**config.mk**
```make
export PLATFORM = ihp-sg13g2
export DESIGN_NAME = core_mem_arbiter
export DESIGN_NICKNAME = d
export VERILOG_FILES = /design/src/rtl/core_mem_arbiter.sv
export SDC_FILE = /design/constraint.sdc
export NUM_CORES = 1
export LEC_CHECK = 0
export ABC_CLOCK_PERIOD_IN_PS = 1500
export BUFFER_PORTS_ARGS = -buffer_cell sg13g2_buf_4
export CAP_MARGIN = 20
export CORE_ASPECT_RATIO = 0.7
export CORE_MARGIN = 20
export CORE_UTILIZATION = 51
export DETAILED_ROUTE_END_ITERATION = 8
export GPL_TIMING_DRIVEN = 0
export PLACE_DENSITY = 0.81
export SLEW_MARGIN = 20
export SYNTH_ARGS = -nofsm -noshare
export SYNTH_HDL_FRONTEND = slang
export SYNTH_SLANG_ARGS = --single-unit
```
**constraint.sdc**
```tcl
create_clock -name clk -period 1.5 [get_ports clk]
set_input_delay 0.075 -clock clk [delete_from_list [all_inputs] [get_ports clk]]
set_output_delay 0.075 -clock clk [all_outputs]
set_load 0.02 [all_outputs]
```
**src/rtl/core_mem_arbiter.sv**
```systemverilog
// Round-robin arbiter joining instruction-fetch and load/store requests
// onto one main-memory port, with a response timeout.
module core_mem_arbiter #(
    parameter int ADDR_WIDTH     = 32,
    parameter int DATA_WIDTH     = 32,
    parameter int TIMEOUT_CYCLES = 1024
) (
    input  logic                  clk,
    input  logic                  reset,
    input  logic                  instr_req,
    input  logic [ADDR_WIDTH-1:0] instr_addr,
    output logic                  instr_rsp,
    output logic [DATA_WIDTH-1:0] instr_rdata,
    output logic                  instr_err,
    input  logic                  data_req,
    input  logic                  data_we,
    input  logic [ADDR_WIDTH-1:0] data_addr,
    input  logic [DATA_WIDTH-1:0] data_wdata,
    output logic                  data_rsp,
    output logic [DATA_WIDTH-1:0] data_rdata,
    output logic                  data_err,
    output logic                  mem_read,
    output logic                  mem_write,
    output logic [ADDR_WIDTH-1:0] mem_address,
    output logic [DATA_WIDTH-1:0] mem_write_data,
    input  logic                  mem_response,
    input  logic [DATA_WIDTH-1:0] mem_read_data
);

    typedef enum logic [1:0] {
        IDLE,
        ISSUE,
        RESP
    } state_t;

    localparam bit          TO_EN   = (TIMEOUT_CYCLES != 0);
    localparam logic [15:0] TO_LAST = 16'(TIMEOUT_CYCLES - 1);

    state_t state_q, state_d;

    // owner/last_grant: 1 = data side, 0 = instruction side
    logic        owner_q, owner_d;
    logic        we_q, we_d;
    logic        last_q, last_d;
    logic [15:0] cnt_q, cnt_d;

    logic                  mem_read_d, mem_write_d;
    logic [ADDR_WIDTH-1:0] addr_d;
    logic [DATA_WIDTH-1:0] wdata_d;
    logic                  instr_rsp_d, data_rsp_d;
    logic [DATA_WIDTH-1:0] instr_rdata_d, data_rdata_d;
    logic                  instr_err_d, data_err_d;
    logic [DATA_WIDTH-1:0] rsp_rdata;
    logic                  rsp_err;

    logic win_data;
    logic rd_txn;
    logic timeout;

    assign win_data = data_req & (~instr_req | ~last_q);
    assign rd_txn   = ~owner_q | ~we_q;
    assign timeout  = TO_EN && (cnt_q == TO_LAST);

    always_comb begin
        state_d       = state_q;
        owner_d       = owner_q;
        we_d          = we_q;
        last_d        = last_q;
        cnt_d         = cnt_q;
        mem_read_d    = mem_read;
        mem_write_d   = mem_write;
        addr_d        = mem_address;
        wdata_d       = mem_write_data;
        instr_rsp_d   = 1'b0;
        data_rsp_d    = 1'b0;
        instr_rdata_d = instr_rdata;
        instr_err_d   = instr_err;
        data_rdata_d  = data_rdata;
        data_err_d    = data_err;
        rsp_rdata     = '0;
        rsp_err       = 1'b0;

        unique case (state_q)
            IDLE: begin
                if (instr_req || data_req) begin
                    state_d = ISSUE;
                    owner_d = win_data;
                    cnt_d   = '0;
                    if (win_data) begin
                        we_d        = data_we;
                        addr_d      = data_addr;
                        wdata_d     = data_wdata;
                        mem_read_d  = ~data_we;
                        mem_write_d = data_we;
                    end else begin
                        we_d        = 1'b0;
                        addr_d      = instr_addr;
                        wdata_d     = '0;
                        mem_read_d  = 1'b1;
                        mem_write_d = 1'b0;
                    end
                end
            end
            ISSUE: begin
                cnt_d = cnt_q + 16'd1;
                // a response on the last timeout cycle still counts as success
                if (mem_response || timeout) begin
                    state_d     = RESP;
                    mem_read_d  = 1'b0;
                    mem_write_d = 1'b0;
                    rsp_err     = ~mem_response;
                    if (mem_response && rd_txn) begin
                        rsp_rdata = mem_read_data;
                    end
                    if (owner_q) begin
                        data_rsp_d   = 1'b1;
                        data_rdata_d = rsp_rdata;
                        data_err_d   = rsp_err;
                    end else begin
                        instr_rsp_d   = 1'b1;
                        instr_rdata_d = rsp_rdata;
                        instr_err_d   = rsp_err;
                    end
                end
            end
            RESP: begin
                last_d  = owner_q;
                state_d = IDLE;
            end
            default: begin
                state_d = IDLE;
            end
        endcase
    end

    always_ff @(posedge clk or negedge reset) begin
        if (!reset) begin
            state_q        <= IDLE;
            owner_q        <= 1'b0;
            we_q           <= 1'b0;
            last_q         <= 1'b1;
            cnt_q          <= '0;
            mem_read       <= 1'b0;
            mem_write      <= 1'b0;
            mem_address    <= '0;
            mem_write_data <= '0;
            instr_rsp      <= 1'b0;
            instr_rdata    <= '0;
            instr_err      <= 1'b0;
            data_rsp       <= 1'b0;
            data_rdata     <= '0;
            data_err       <= 1'b0;
        end else begin
            state_q        <= state_d;
            owner_q        <= owner_d;
            we_q           <= we_d;
            last_q         <= last_d;
            cnt_q          <= cnt_d;
            mem_read       <= mem_read_d;
            mem_write      <= mem_write_d;
            mem_address    <= addr_d;
            mem_write_data <= wdata_d;
            instr_rsp      <= instr_rsp_d;
            instr_rdata    <= instr_rdata_d;
            instr_err      <= instr_err_d;
            data_rsp       <= data_rsp_d;
            data_rdata     <= data_rdata_d;
            data_err       <= data_err_d;
        end
    end

endmodule
```
==> results.tsv, run 1 <==
stage	metric	value	unit
status	status	complete, but fails checks	
status	failed_checks	fanout limit	
sta	max-slew-margin-rel	83.99	%
critical_path	regToRegSetupSlack	0.04	ns
clock_tree	clk_pin_slew_worst_paths	0.03	ns
power_and_ir_drop	p_per_area	946.1	mW/mm²
critical_path	crit_end	mem_address[15]	
placed_design	numPortBuffers	266	
detailed_routing	wl_metal2	20.39	mm
sta	slew_violations	0	
synthesis	synth_seq_area_share	59.79	%
clock_tree	worstSkewPairLatency	0.37	ns
grt	grt_pass1_vias	7150	
synthesis	syn_avg_cell_area	18.71	µm²
critical_path	rr_endpoint	mem_address[15]	
detailed_routing	metal4_length	1.449	mm
synthesis	ys_seq_elements	155	
final_layout	ff_latch_area	0.007593	mm²
synthesis	synth_ff_type	dfrbpq_1	
synthesis	syn_area	0.01270	mm²
grt	grt_pass1_wl	55.34	mm
flow_run	maxCapViolations	0	
critical_path	path_class	reg -> reg	
sta	worst_slew_pin_slew	0.4015	ns
sta	clock.fmax	683.2	MHz
final_layout	antenna_cells	0	
final_layout	nFillCells	779	
detailed_routing	first_pass_iters	4	
clock_tree	ctsLongestPathBuffers	3	
sta	fin_skew	0.006290	ns
sta	whs	0.01079	ns
detailed_routing	wl	39.10	mm
sta	final_hold_viol_count	0	
floorplanning	ios	268	
grt	antenna_found_initial	0	
critical_path	r2r-start	last_q	
floorplanning	core-area	0.02418	mm²
clock_tree	cts-buffers-inserted	49	
detailed_routing	metal3WireLength	17.26	mm
sta	drv_fanout	1	
floorplanning	fp.dieH	172.0	µm
clock_tree	htreeDepth	5	
clock_tree	cts_root_buf	buf_8	
synthesis	synth.distinct_cells	28	
sta	fin_crit	1.464	ns
final_layout	multiInputGateArea	0.004195	mm²
placed_design	dp.final_hpwl	26.63	mm
power_and_ir_drop	max-vdd-ir-drop	0.01436	V
grt	grt_overflow_total	0	
critical_path	critical_path.startpoint	last_q	
detailed_routing	initialDrtViolationCount	383	
detailed_routing	drc_errors	0	
critical_path	crit_path_end_kind	register	
synthesis	syn-num-nets	813	
clock_tree	clock_sinks	155	
floorplanning	initial_core_util	52.52	%
sta	finalWorstSetupSlack	0.03632	ns
critical_path	crit_path_max_fanout	5	
floorplanning	die-area	0.03933	mm²
detailed_routing	vias_per_cell	5.939	
sta	setup_viol	0	
floorplanning	rows	34	
synthesis	synthCells	679	
synthesis	yosysWarnings	1	
sta	fin_tns_setup	0	ns
final_layout	area_delta_synth_final	60.46	%
final_layout	layout_commonest_cell	buf_4	
detailed_routing	detail-route-antenna-nets	0	
grt	grt_max_degree	17	
sta	fin_crit_sh	97.58	%
clock_tree	tritoncts	built	
final_layout	final_layout_size_suffix_gt1_share	31.62	%
final_layout	utilization	84.27	%
floorplanning	tapCellCount	0	
critical_path	cp.required	1.75	ns
critical_path	r2r_cells	6	
grt	track_usage	12.67	%
placed_design	place_ws	-0.4408	ns
critical_path	arrival	1.71	ns
detailed_routing	vias	6931	
floorplanning	die_w	228.6	µm
placed_design	gp_congestion	0.5787	
worst_hold_path	hold_path.class	in -> reg	
final_layout	final_cell_mix	276 x buf_4, 155 x dfrbpq_1, 111 x nand2_1, 105 x o21ai_1, 97 x dlygate4sd3_1	
critical_path	start_kind	register	
final_layout	final_net_count	1298	
power_and_ir_drop	power_leakage	0.4776	µW
detailed_routing	drt-wirelength-per-cell	33.50	µm
==> worst max-delay path, cell delays in order, from the launching register on <==
cell	delay, ns
dfrbpq_1	0.17
nand2b_1	0.13
nand2_1	0.18
buf_1	0.17
mux2_1	0.19
dlygate4sd3_1	0.38
mux2_1	0.12
==> metal layers <==
| metal | up-vias | GRT usage, % | part of all wire, % |
|---|---|---|---|
| Metal4 | 0 | 0.1603 | 3.7 |
| Metal2 | 3326 | 32.06 | 52 |
| Metal5 | - | 0 | 0 |
| Metal1 | 3381 | - | - |
| Metal3 | 224 | 19.91 | 44 |
==> power breakdown <==
part	internal, µW	switching, µW	total (µW)
Clock	3170	1420	4590
Sequential	7890	753	8640
Combinational	2980	3070	6050
Total	14000	5240	19300
==> state kept, by name (all words and copies together), names as in the netlist <==
register / count
data_rdata: 32
instr_rdata: 32
mem_address: 32
mem_write_data: 32
cnt_q: 16
state_q: 2
data_err: 1
data_rsp: 1
instr_err: 1
instr_rsp: 1
last_q: 1
mem_read: 1
mem_write: 1
owner_q: 1
we_q: 1
==> what timing repair did <==
item / in CTS / in global routing
hold endpoints to repair: 113 / 4
resized for setup: 24 / 19
endpoints found under the setup margin: 97 / 93
hold buffers: 90 / 7
setup buffers: 7 / 3
pin swaps: 3 / 5
==> how the worst min path moves through the flow <==
stage,start,endpoint,slack (ns),cells after the start
final,instr_addr[19],mem_address[19],0.01,3
after global routing,instr_addr[19],mem_address[19],0.0002,3
after CTS,instr_addr[7],mem_address[7],0.00002,3
after detailed placement,mem_read_data[4],data_rdata[4],0.24,3
after global placement,mem_read_data[13],data_rdata[13],0.24,3
after floorplan,reset,cnt_q[0],0.17,0
==> stage by stage <==
step                instances  cell area (µm²)  total power [µW]
finish                   1167            20380             19280
global route             1167            20380             19980
CTS                      1159            20200             19030
detailed placement       1008            17020             14230
global placement          945            16560             13960
floorplan                 679            12700             11180
==> cell usage after synthesis, drive strengths merged (4+ instances only) <==
| cell | instances | area (µm²) |
|---|---|---|
| nor3 | 10 | 119.8 |
| a21o | 4 | 50.80 |
| a22oi | 35 | 379.7 |
| nor2b | 5 | 45.36 |
| nor4 | 7 | 76.20 |
| nor2 | 12 | 87.09 |
| nand2 | 111 | 805.6 |
| nand2b | 8 | 72.58 |
| nand3 | 8 | 72.58 |
| buf | 48 | 508.0 |
| o21ai | 105 | 952.6 |
| a21oi | 6 | 54.43 |
| inv | 76 | 413.7 |
| xnor2 | 5 | 72.58 |
| mux2 | 66 | 1198 |
| nand4 | 7 | 76.20 |
| dfrbpq | 155 | 7593 |
==> cell families (layout without fill, tap and decap cells) <==
family	after synthesis	count (layout)	share of synthesized area [%]
xor+xnor	5	5	0.5715
simple gates	178	178	11.52
compound gates	151	151	11.43
flops	155	155	59.79
mux	66	66	9.430
buf+inv	124	612	7.258
==> layout make-up <==
cell class	instances	share of cell area (%)
buffer	46	2.395
timing repair buffer	436	30.22
clock inverter	5	0.1335
multi-input combinational	400	20.58
sequential	155	37.26
clock buffer	49	7.381
inverter	76	2.030
Power figures use the tool's default switching activity.
==> run 2: changes to the inputs <==
CORE_UTILIZATION = 30   (was 51)
PLACE_DENSITY = 0.51   (was 0.81)
TNS_END_PERCENT = 50   (was unset)
==> results.tsv, run 2 (synthesis gave the netlist of run 1 again) <==
stage	metric	value	unit
worst_hold_path	hp-start	data_addr[8]	
floorplanning	initial_core_util	31.07	%
sta	finalWorstSetupSlack	0.08049	ns
worst_hold_path	hold_path.class	in -> reg	
grt	grt_pass1_wl	53.76	mm
power_and_ir_drop	p_switching	4983	µW
detailed_routing	vias_per_cell	5.426	
critical_path	crit_chain	nand3_1, or4_1, buf_8, buf_8, o21ai_1, buf_4, buf_16, buf_8, buf_8, o21ai_1	
detailed_routing	detail-route-antenna-nets	0	
final_layout	ff_latch_area	0.007595	mm²
detailed_routing	drt-wirelength-per-cell	30.29	µm
final_layout	layout_commonest_cell	buf_4	
power_and_ir_drop	seq_power_share	44.6	%
placed_design	gp_congestion	0.5634	
critical_path	rr_endpoint	instr_rdata[25]	
critical_path	crit_path_top_delay_cell	or4_1	
clock_tree	worstSkewPairLatency	0.37	ns
clock_tree	ctsLongestPathBuffers	3	
sta	slew_violations	0	
final_layout	stdcell_area	0.02090	mm²
critical_path	cp_slowest_stage_delay	0.25	ns
sta	setup_viol	0	
critical_path	critPathBufInv	6	
power_and_ir_drop	finalPower	19100	µW
critical_path	r2r_cells	10	
power_and_ir_drop	combPwrFrac	31.2	%
power_and_ir_drop	power_leakage	1.467	µW
grt	grt_max_degree	17	
worst_hold_path	min_path_cells	3	
final_layout	area_delta_synth_final	64.59	%
critical_path	path_class	reg -> reg	
power_and_ir_drop	p_per_area	913.5	mW/mm²
floorplanning	ios	268	
final_layout	final_cell_mix	277 x buf_4, 154 x dfrbpq_1, 125 x dlygate4sd3_1, 109 x nand2_1, 105 x o21ai_1	
critical_path	cp.required	1.75	ns
placed_design	dp.final_hpwl	26.81	mm
clock_tree	tritoncts	built	
worst_hold_path	hold_end	mem_address[8]	
floorplanning	core-area	0.04087	mm²
sta	final_hold_viol_count	0	
status	status	complete, but fails checks	
sta	max-slew-margin-rel	82.96	%
placed_design	numPortBuffers	266	
floorplanning	tapCellCount	0	
clock_tree	cts_root_buf	buf_8	
placed_design	post_dp_cell_area	0.01700	mm²
grt	antenna_found_initial	0	
status	failed_checks	fanout limit	
power_and_ir_drop	clkPwrFrac	24.2	%
floorplanning	die_w	285.9	µm
sta	fin_skew	0.006604	ns
final_layout	stdcell_count	1197	
detailed_routing	first_pass_iters	4	
clock_tree	clock_sinks	155	
floorplanning	die-area	0.06066	mm²
power_and_ir_drop	power.internal	14110	µW
flow_run	maxCapViolations	0	
clock_tree	htreeDepth	5	
final_layout	antenna_cells	0	
placed_design	dp_cells	1006	
detailed_routing	drc_errors	0	
critical_path	crit_top_cell	buf_8	
critical_path	start_kind	register	
critical_path	crit_path_end_kind	register	
grt	track_usage	7.809	%
sta	clock.fmax	704.5	MHz
grt	grt_overflow_total	0	
detailed_routing	wl	36.26	mm
critical_path	arrival	1.66	ns
critical_path	crit_path_max_fanout	8	
final_layout	final_layout_size_suffix_gt1_share	31.50	%
detailed_routing	initialDrtViolationCount	203	
power_and_ir_drop	p_sw_share	26.09	%
final_layout	final_net_count	1328	
sta	worst_slew_pin_slew	0.4274	ns
critical_path	regToRegSetupSlack	0.08	ns
sta	drv_fanout	1	
final_layout	multiInputGateArea	0.004202	mm²
placed_design	place_ws	-0.4911	ns
final_layout	nFillCells	2226	
sta	fin_crit	1.420	ns
critical_path	crit_family	buffers and inverters	
grt	grt_pass1_vias	7251	
floorplanning	rows	44	
critical_path	r2r-start	cnt_q[5]	
sta	fin_crit_sh	94.63	%
clock_tree	cts-buffers-inserted	49	
floorplanning	fp.dieH	212.2	µm
clock_tree	clk_pin_slew_worst_paths	0.03	ns
sta	grt_setup_unrepaired	false	
power_and_ir_drop	max-vdd-ir-drop	0.009992	V
sta	fin_tns_setup	0	ns
detailed_routing	vias	6495	
run 2: cell count changes in the layout (fill, tap and decap cells not counted):
cell | previous run | this run
buf_2 | 26 | 28
nand2_1 | 111 | 109
buf_8 | 44 | 46
dfrbpq_1 | 155 | 154
buf_4 | 276 | 277
nand2_2 | 0 | 2
buf_1 | 71 | 68
dlygate4sd3_1 | 97 | 125
dfrbpq_2 | 0 | 1
run 2: final cells by class:
cell class / count / share of cell area (%)
inverter: 76 / 1.979
clock inverter: 5 / 0.1302
timing repair buffer: 465 / 31.80
clock buffer: 49 / 7.196
buffer: 47 / 2.456
sequential: 155 / 36.33
multi-input combinational: 400 / 20.10
run 2: power by group through the flow:
| stage | combinational [µW] | sequential, µW | clock (µW) |
|---|---|---|---|
| CTS | 5990 | 8520 | 4690 |
| floorplan | 1900 | 9280 | 0 |
| finish | 5970 | 8510 | 4620 |
| detailed placement | 5700 | 8540 | 0 |
| global route | 6480 | 8660 | 4870 |
| global placement | 5570 | 8530 | 0 |
run 2: worst max-delay path by stage:
| stage | end | slack (ns) | startpoint | depth (start not counted) |
|---|---|---|---|---|
| after floorplan | data_rdata[0] | 0.26 | cnt_q[2] | 8 |
| after global placement | data_rdata[16] | 0.008 | reset | 1 |
| after detailed placement | instr_rdata[29] | -0.49 | cnt_q[2] | 12 |
| after CTS | instr_rdata[25] | 0.02 | cnt_q[2] | 12 |
| after global routing | instr_rdata[25] | 0.009 | cnt_q[5] | 10 |
| final | instr_rdata[25] | 0.08 | cnt_q[5] | 10 |
run 2: per-stage QoR:
| stage | util [%] | hold slack, ns |
|---|---|---|
| after global routing | 51.14 | 0.002723 |
| final | 51.14 | 0.01959 |
| after detailed placement | 41.60 | 0.2426 |
| after global placement | 40.52 | 0.2396 |
| after CTS | 50.75 | 0.0006381 |
| after floorplan | - | 0.1706 |
run 2: what timing repair did:
item / in CTS / in global routing
setup buffers: 8 / 5
hold buffers: 124 / 1
resized for setup: 26 / 27
endpoints found under the setup margin: 106 / 104
hold endpoints to repair: 130 / 1
pin swaps: 3 / 6
run 2: routing by layer:
metal / part of all wire (%) / GRT usage [%] / wire length [µm] / up-vias
Metal5: 0.019 / 0 / 7 / -
Metal4: 1.0 / 0.1782 / 366 / 2
Metal3: 49 / 13.95 / 17910 / 51
Metal2: 50 / 17.43 / 17980 / 3001
Metal1: - / - / - / 3441
run 2: worst register-to-register path, stage delays in order, from the launching register on:
cell      delay, ns
dfrbpq_1       0.23
nand3_1        0.13
or4_1          0.25
buf_8          0.09
buf_8          0.08
o21ai_1        0.10
buf_4          0.13
buf_16         0.08
buf_8          0.07
buf_8          0.08
o21ai_1        0.06
==> run 3: changes to the inputs <==
CORE_UTILIZATION = 35   (was 30)
PLACE_DENSITY = 0.58   (was 0.51)
==> results.tsv, run 3 (synthesis gave the netlist of run 1 again) <==
stage	metric	value	unit
worst_hold_path	min_path_cells	3	
sta	max-slew-margin-rel	82.94	%
floorplanning	initial_core_util	36.02	%
placed_design	gp_congestion	0.5932	
floorplanning	tapCellCount	0	
detailed_routing	metal3WireLength	16.95	mm
power_and_ir_drop	power.internal	14090	µW
critical_path	regToRegSetupSlack	0.07	ns
floorplanning	fp.dieH	199.4	µm
detailed_routing	highest_layer	Metal5	
placed_design	dp_cells	1007	
floorplanning	ios	268	
floorplanning	core-area	0.03526	mm²
sta	worst_slew_pin_slew	0.4278	ns
sta	setup_viol	0	
critical_path	critPathBufInv	8	
sta	fin_crit	1.425	ns
final_layout	final_layout_size_suffix_gt1_share	31.09	%
grt	grt_max_degree	17	
power_and_ir_drop	power_leakage	1.124	µW
sta	drv_fanout	1	
placed_design	numPortBuffers	266	
flow_run	maxCapViolations	0	
floorplanning	die_w	267.7	µm
sta	fin_skew	0.005057	ns
final_layout	stdcell_count	1190	
sta	clock.fmax	701.6	MHz
detailed_routing	first_pass_iters	4	
power_and_ir_drop	max-vdd-ir-drop	0.02762	V
detailed_routing	initialDrtViolationCount	172	
clock_tree	clk_pin_slew_worst_paths	0.03	ns
clock_tree	cts_root_buf	buf_8	
grt	track_usage	8.485	%
sta	fin_crit_sh	95.02	%
placed_design	dp.final_hpwl	26.00	mm
clock_tree	ctsLongestPathBuffers	3	
clock_tree	tritoncts	built	
status	status	complete, but fails checks	
detailed_routing	wl	34.57	mm
placed_design	post_dp_cell_area	0.01701	mm²
critical_path	crit_path_max_fanout	8	
critical_path	r2r-start	cnt_q[2]	
worst_hold_path	hp-start	instr_addr[3]	
power_and_ir_drop	p_switching	4924	µW
critical_path	crit_top_cell	buf_8	
final_layout	stdcell_area	0.02078	mm²
final_layout	multiInputGateArea	0.004193	mm²
detailed_routing	vias	6448	
worst_hold_path	hold_end	mem_address[3]	
grt	antenna_found_initial	0	
sta	final_hold_viol_count	0	
critical_path	cp_slowest_stage_delay	0.20	ns
critical_path	r2r_cells	12	
detailed_routing	drt-wirelength-per-cell	29.05	µm
final_layout	final_net_count	1321	
critical_path	arrival	1.67	ns
worst_hold_path	hold_path.class	in -> reg	
critical_path	crit_path_end_kind	register	
power_and_ir_drop	finalPower	19010	µW
clock_tree	cts-buffers-inserted	49	
detailed_routing	vias_per_cell	5.418	
final_layout	final_cell_mix	275 x buf_4, 154 x dfrbpq_1, 119 x dlygate4sd3_1, 110 x nand2_1, 105 x o21ai_1	
power_and_ir_drop	combPwrFrac	31.2	%
critical_path	path_class	reg -> reg	
grt	grt_overflow_total	0	
floorplanning	rows	41	
grt	grt_pass1_vias	7146	
final_layout	antenna_cells	0	
critical_path	crit_family	buffers and inverters	
floorplanning	die-area	0.05337	mm²
power_and_ir_drop	seq_power_share	44.8	%
final_layout	layout_commonest_cell	buf_4	
final_layout	ff_latch_area	0.007595	mm²
grt	grt_pass1_wl	51.63	mm
clock_tree	htreeDepth	5	
detailed_routing	wl_metal2	17.27	mm
power_and_ir_drop	p_per_area	914.7	mW/mm²
detailed_routing	detail-route-antenna-nets	0	
power_and_ir_drop	clkPwrFrac	24.1	%
detailed_routing	metal4_length	324	µm
final_layout	area_delta_synth_final	63.64	%
detailed_routing	drc_errors	0	
final_layout	nFillCells	1773	
critical_path	crit_path_top_delay_cell	or4_1	
clock_tree	worstSkewPairLatency	0.37	ns
critical_path	cp.required	1.74	ns
status	failed_checks	fanout limit	
final_layout	utilization	58.94	%
sta	slew_violations	0	
critical_path	crit_chain	buf_8, nand3_1, buf_4, or4_1, buf_4, buf_8, o21ai_1, buf_4, buf_16, buf_8, buf_8, o21ai_1	
critical_path	rr_endpoint	instr_rdata[28]	
critical_path	start_kind	register	
clock_tree	clock_sinks	155	
power_and_ir_drop	p_sw_share	25.90	%
[run 3: changes by cell type in the layout (fill, tap and decap cells not counted)]
cell,change
buf_1,+4
buf_2,-4
buf_4,-2
buf_8,+1
dlygate4sd3_1,-6
nand2_1,+1
nand2_2,-1
nand2b_1,+1
nand2b_2,-1
[run 3: layout make-up]
class	instances	share of cell area, %
Clock inverter	5	0.1309
Timing Repair Buffer	457	31.48
Clock buffer	49	7.237
Buffer	48	2.444
Sequential cell	155	36.54
Multi-Input combinational cell	400	20.17
Inverter	76	1.990
[run 3: how the worst max path moves through the flow]
stage                            endpoint  slack (ns)  startpoint  depth (start not counted)
after floorplan             data_rdata[0]        0.26    cnt_q[2]                          8
after global placement    mem_address[11]        0.04       reset                          1
after detailed placement  instr_rdata[26]       -0.45    cnt_q[2]                         12
after CTS                  instr_rdata[6]       0.008    cnt_q[2]                         12
after global routing      instr_rdata[22]      -0.008    cnt_q[2]                         12
final                     instr_rdata[28]        0.07    cnt_q[2]                         12
[run 3: worst register-to-register path: cells and delay by family, from the launching register on]
family          cells  stage delay [ns]
compound gates      2             0.15
simple gates        2             0.27
flops               1             0.18
buf+inv             8             0.70
[run 3: metrics by stage]
stage | hold slack (ns) | setup slack (ns) | setup TNS, ns
floorplan | 0.1706 | 0.2637 | 0
global placement | 0.2398 | 0.04239 | 0
detailed placement | 0.2423 | -0.4510 | -24.22
CTS | 0.0008322 | 0.008077 | 0
global route | 0.001467 | -0.007935 | -0.01516
finish | 0.02847 | 0.07467 | 0
[run 3: power groups by stage]
stage | Sequential [µW] | Combinational [µW] | Clock, µW
finish | 8510 | 5930 | 4580
global route | 8640 | 6410 | 4830
CTS | 8510 | 5960 | 4630
detailed placement | 8540 | 5680 | 0
global placement | 8520 | 5520 | 0
floorplan | 9280 | 1900 | 0
[run 3: routing by layer]
metal / global-route usage [%] / up-vias
Metal5: 0 / -
Metal4: 0 / 2
Metal3: 15.32 / 53
Metal2: 19.00 / 2970
Metal1: - / 3423
[run 3: what timing repair did]
item                                   4_1_cts  5_1_grt
setup endpoints to repair                   98       98
endpoints found under the hold margin      127        0
setup buffers                                6        4
pin swaps                                    2        2
gates resized for setup                     21       24
hold buffers                               119        0
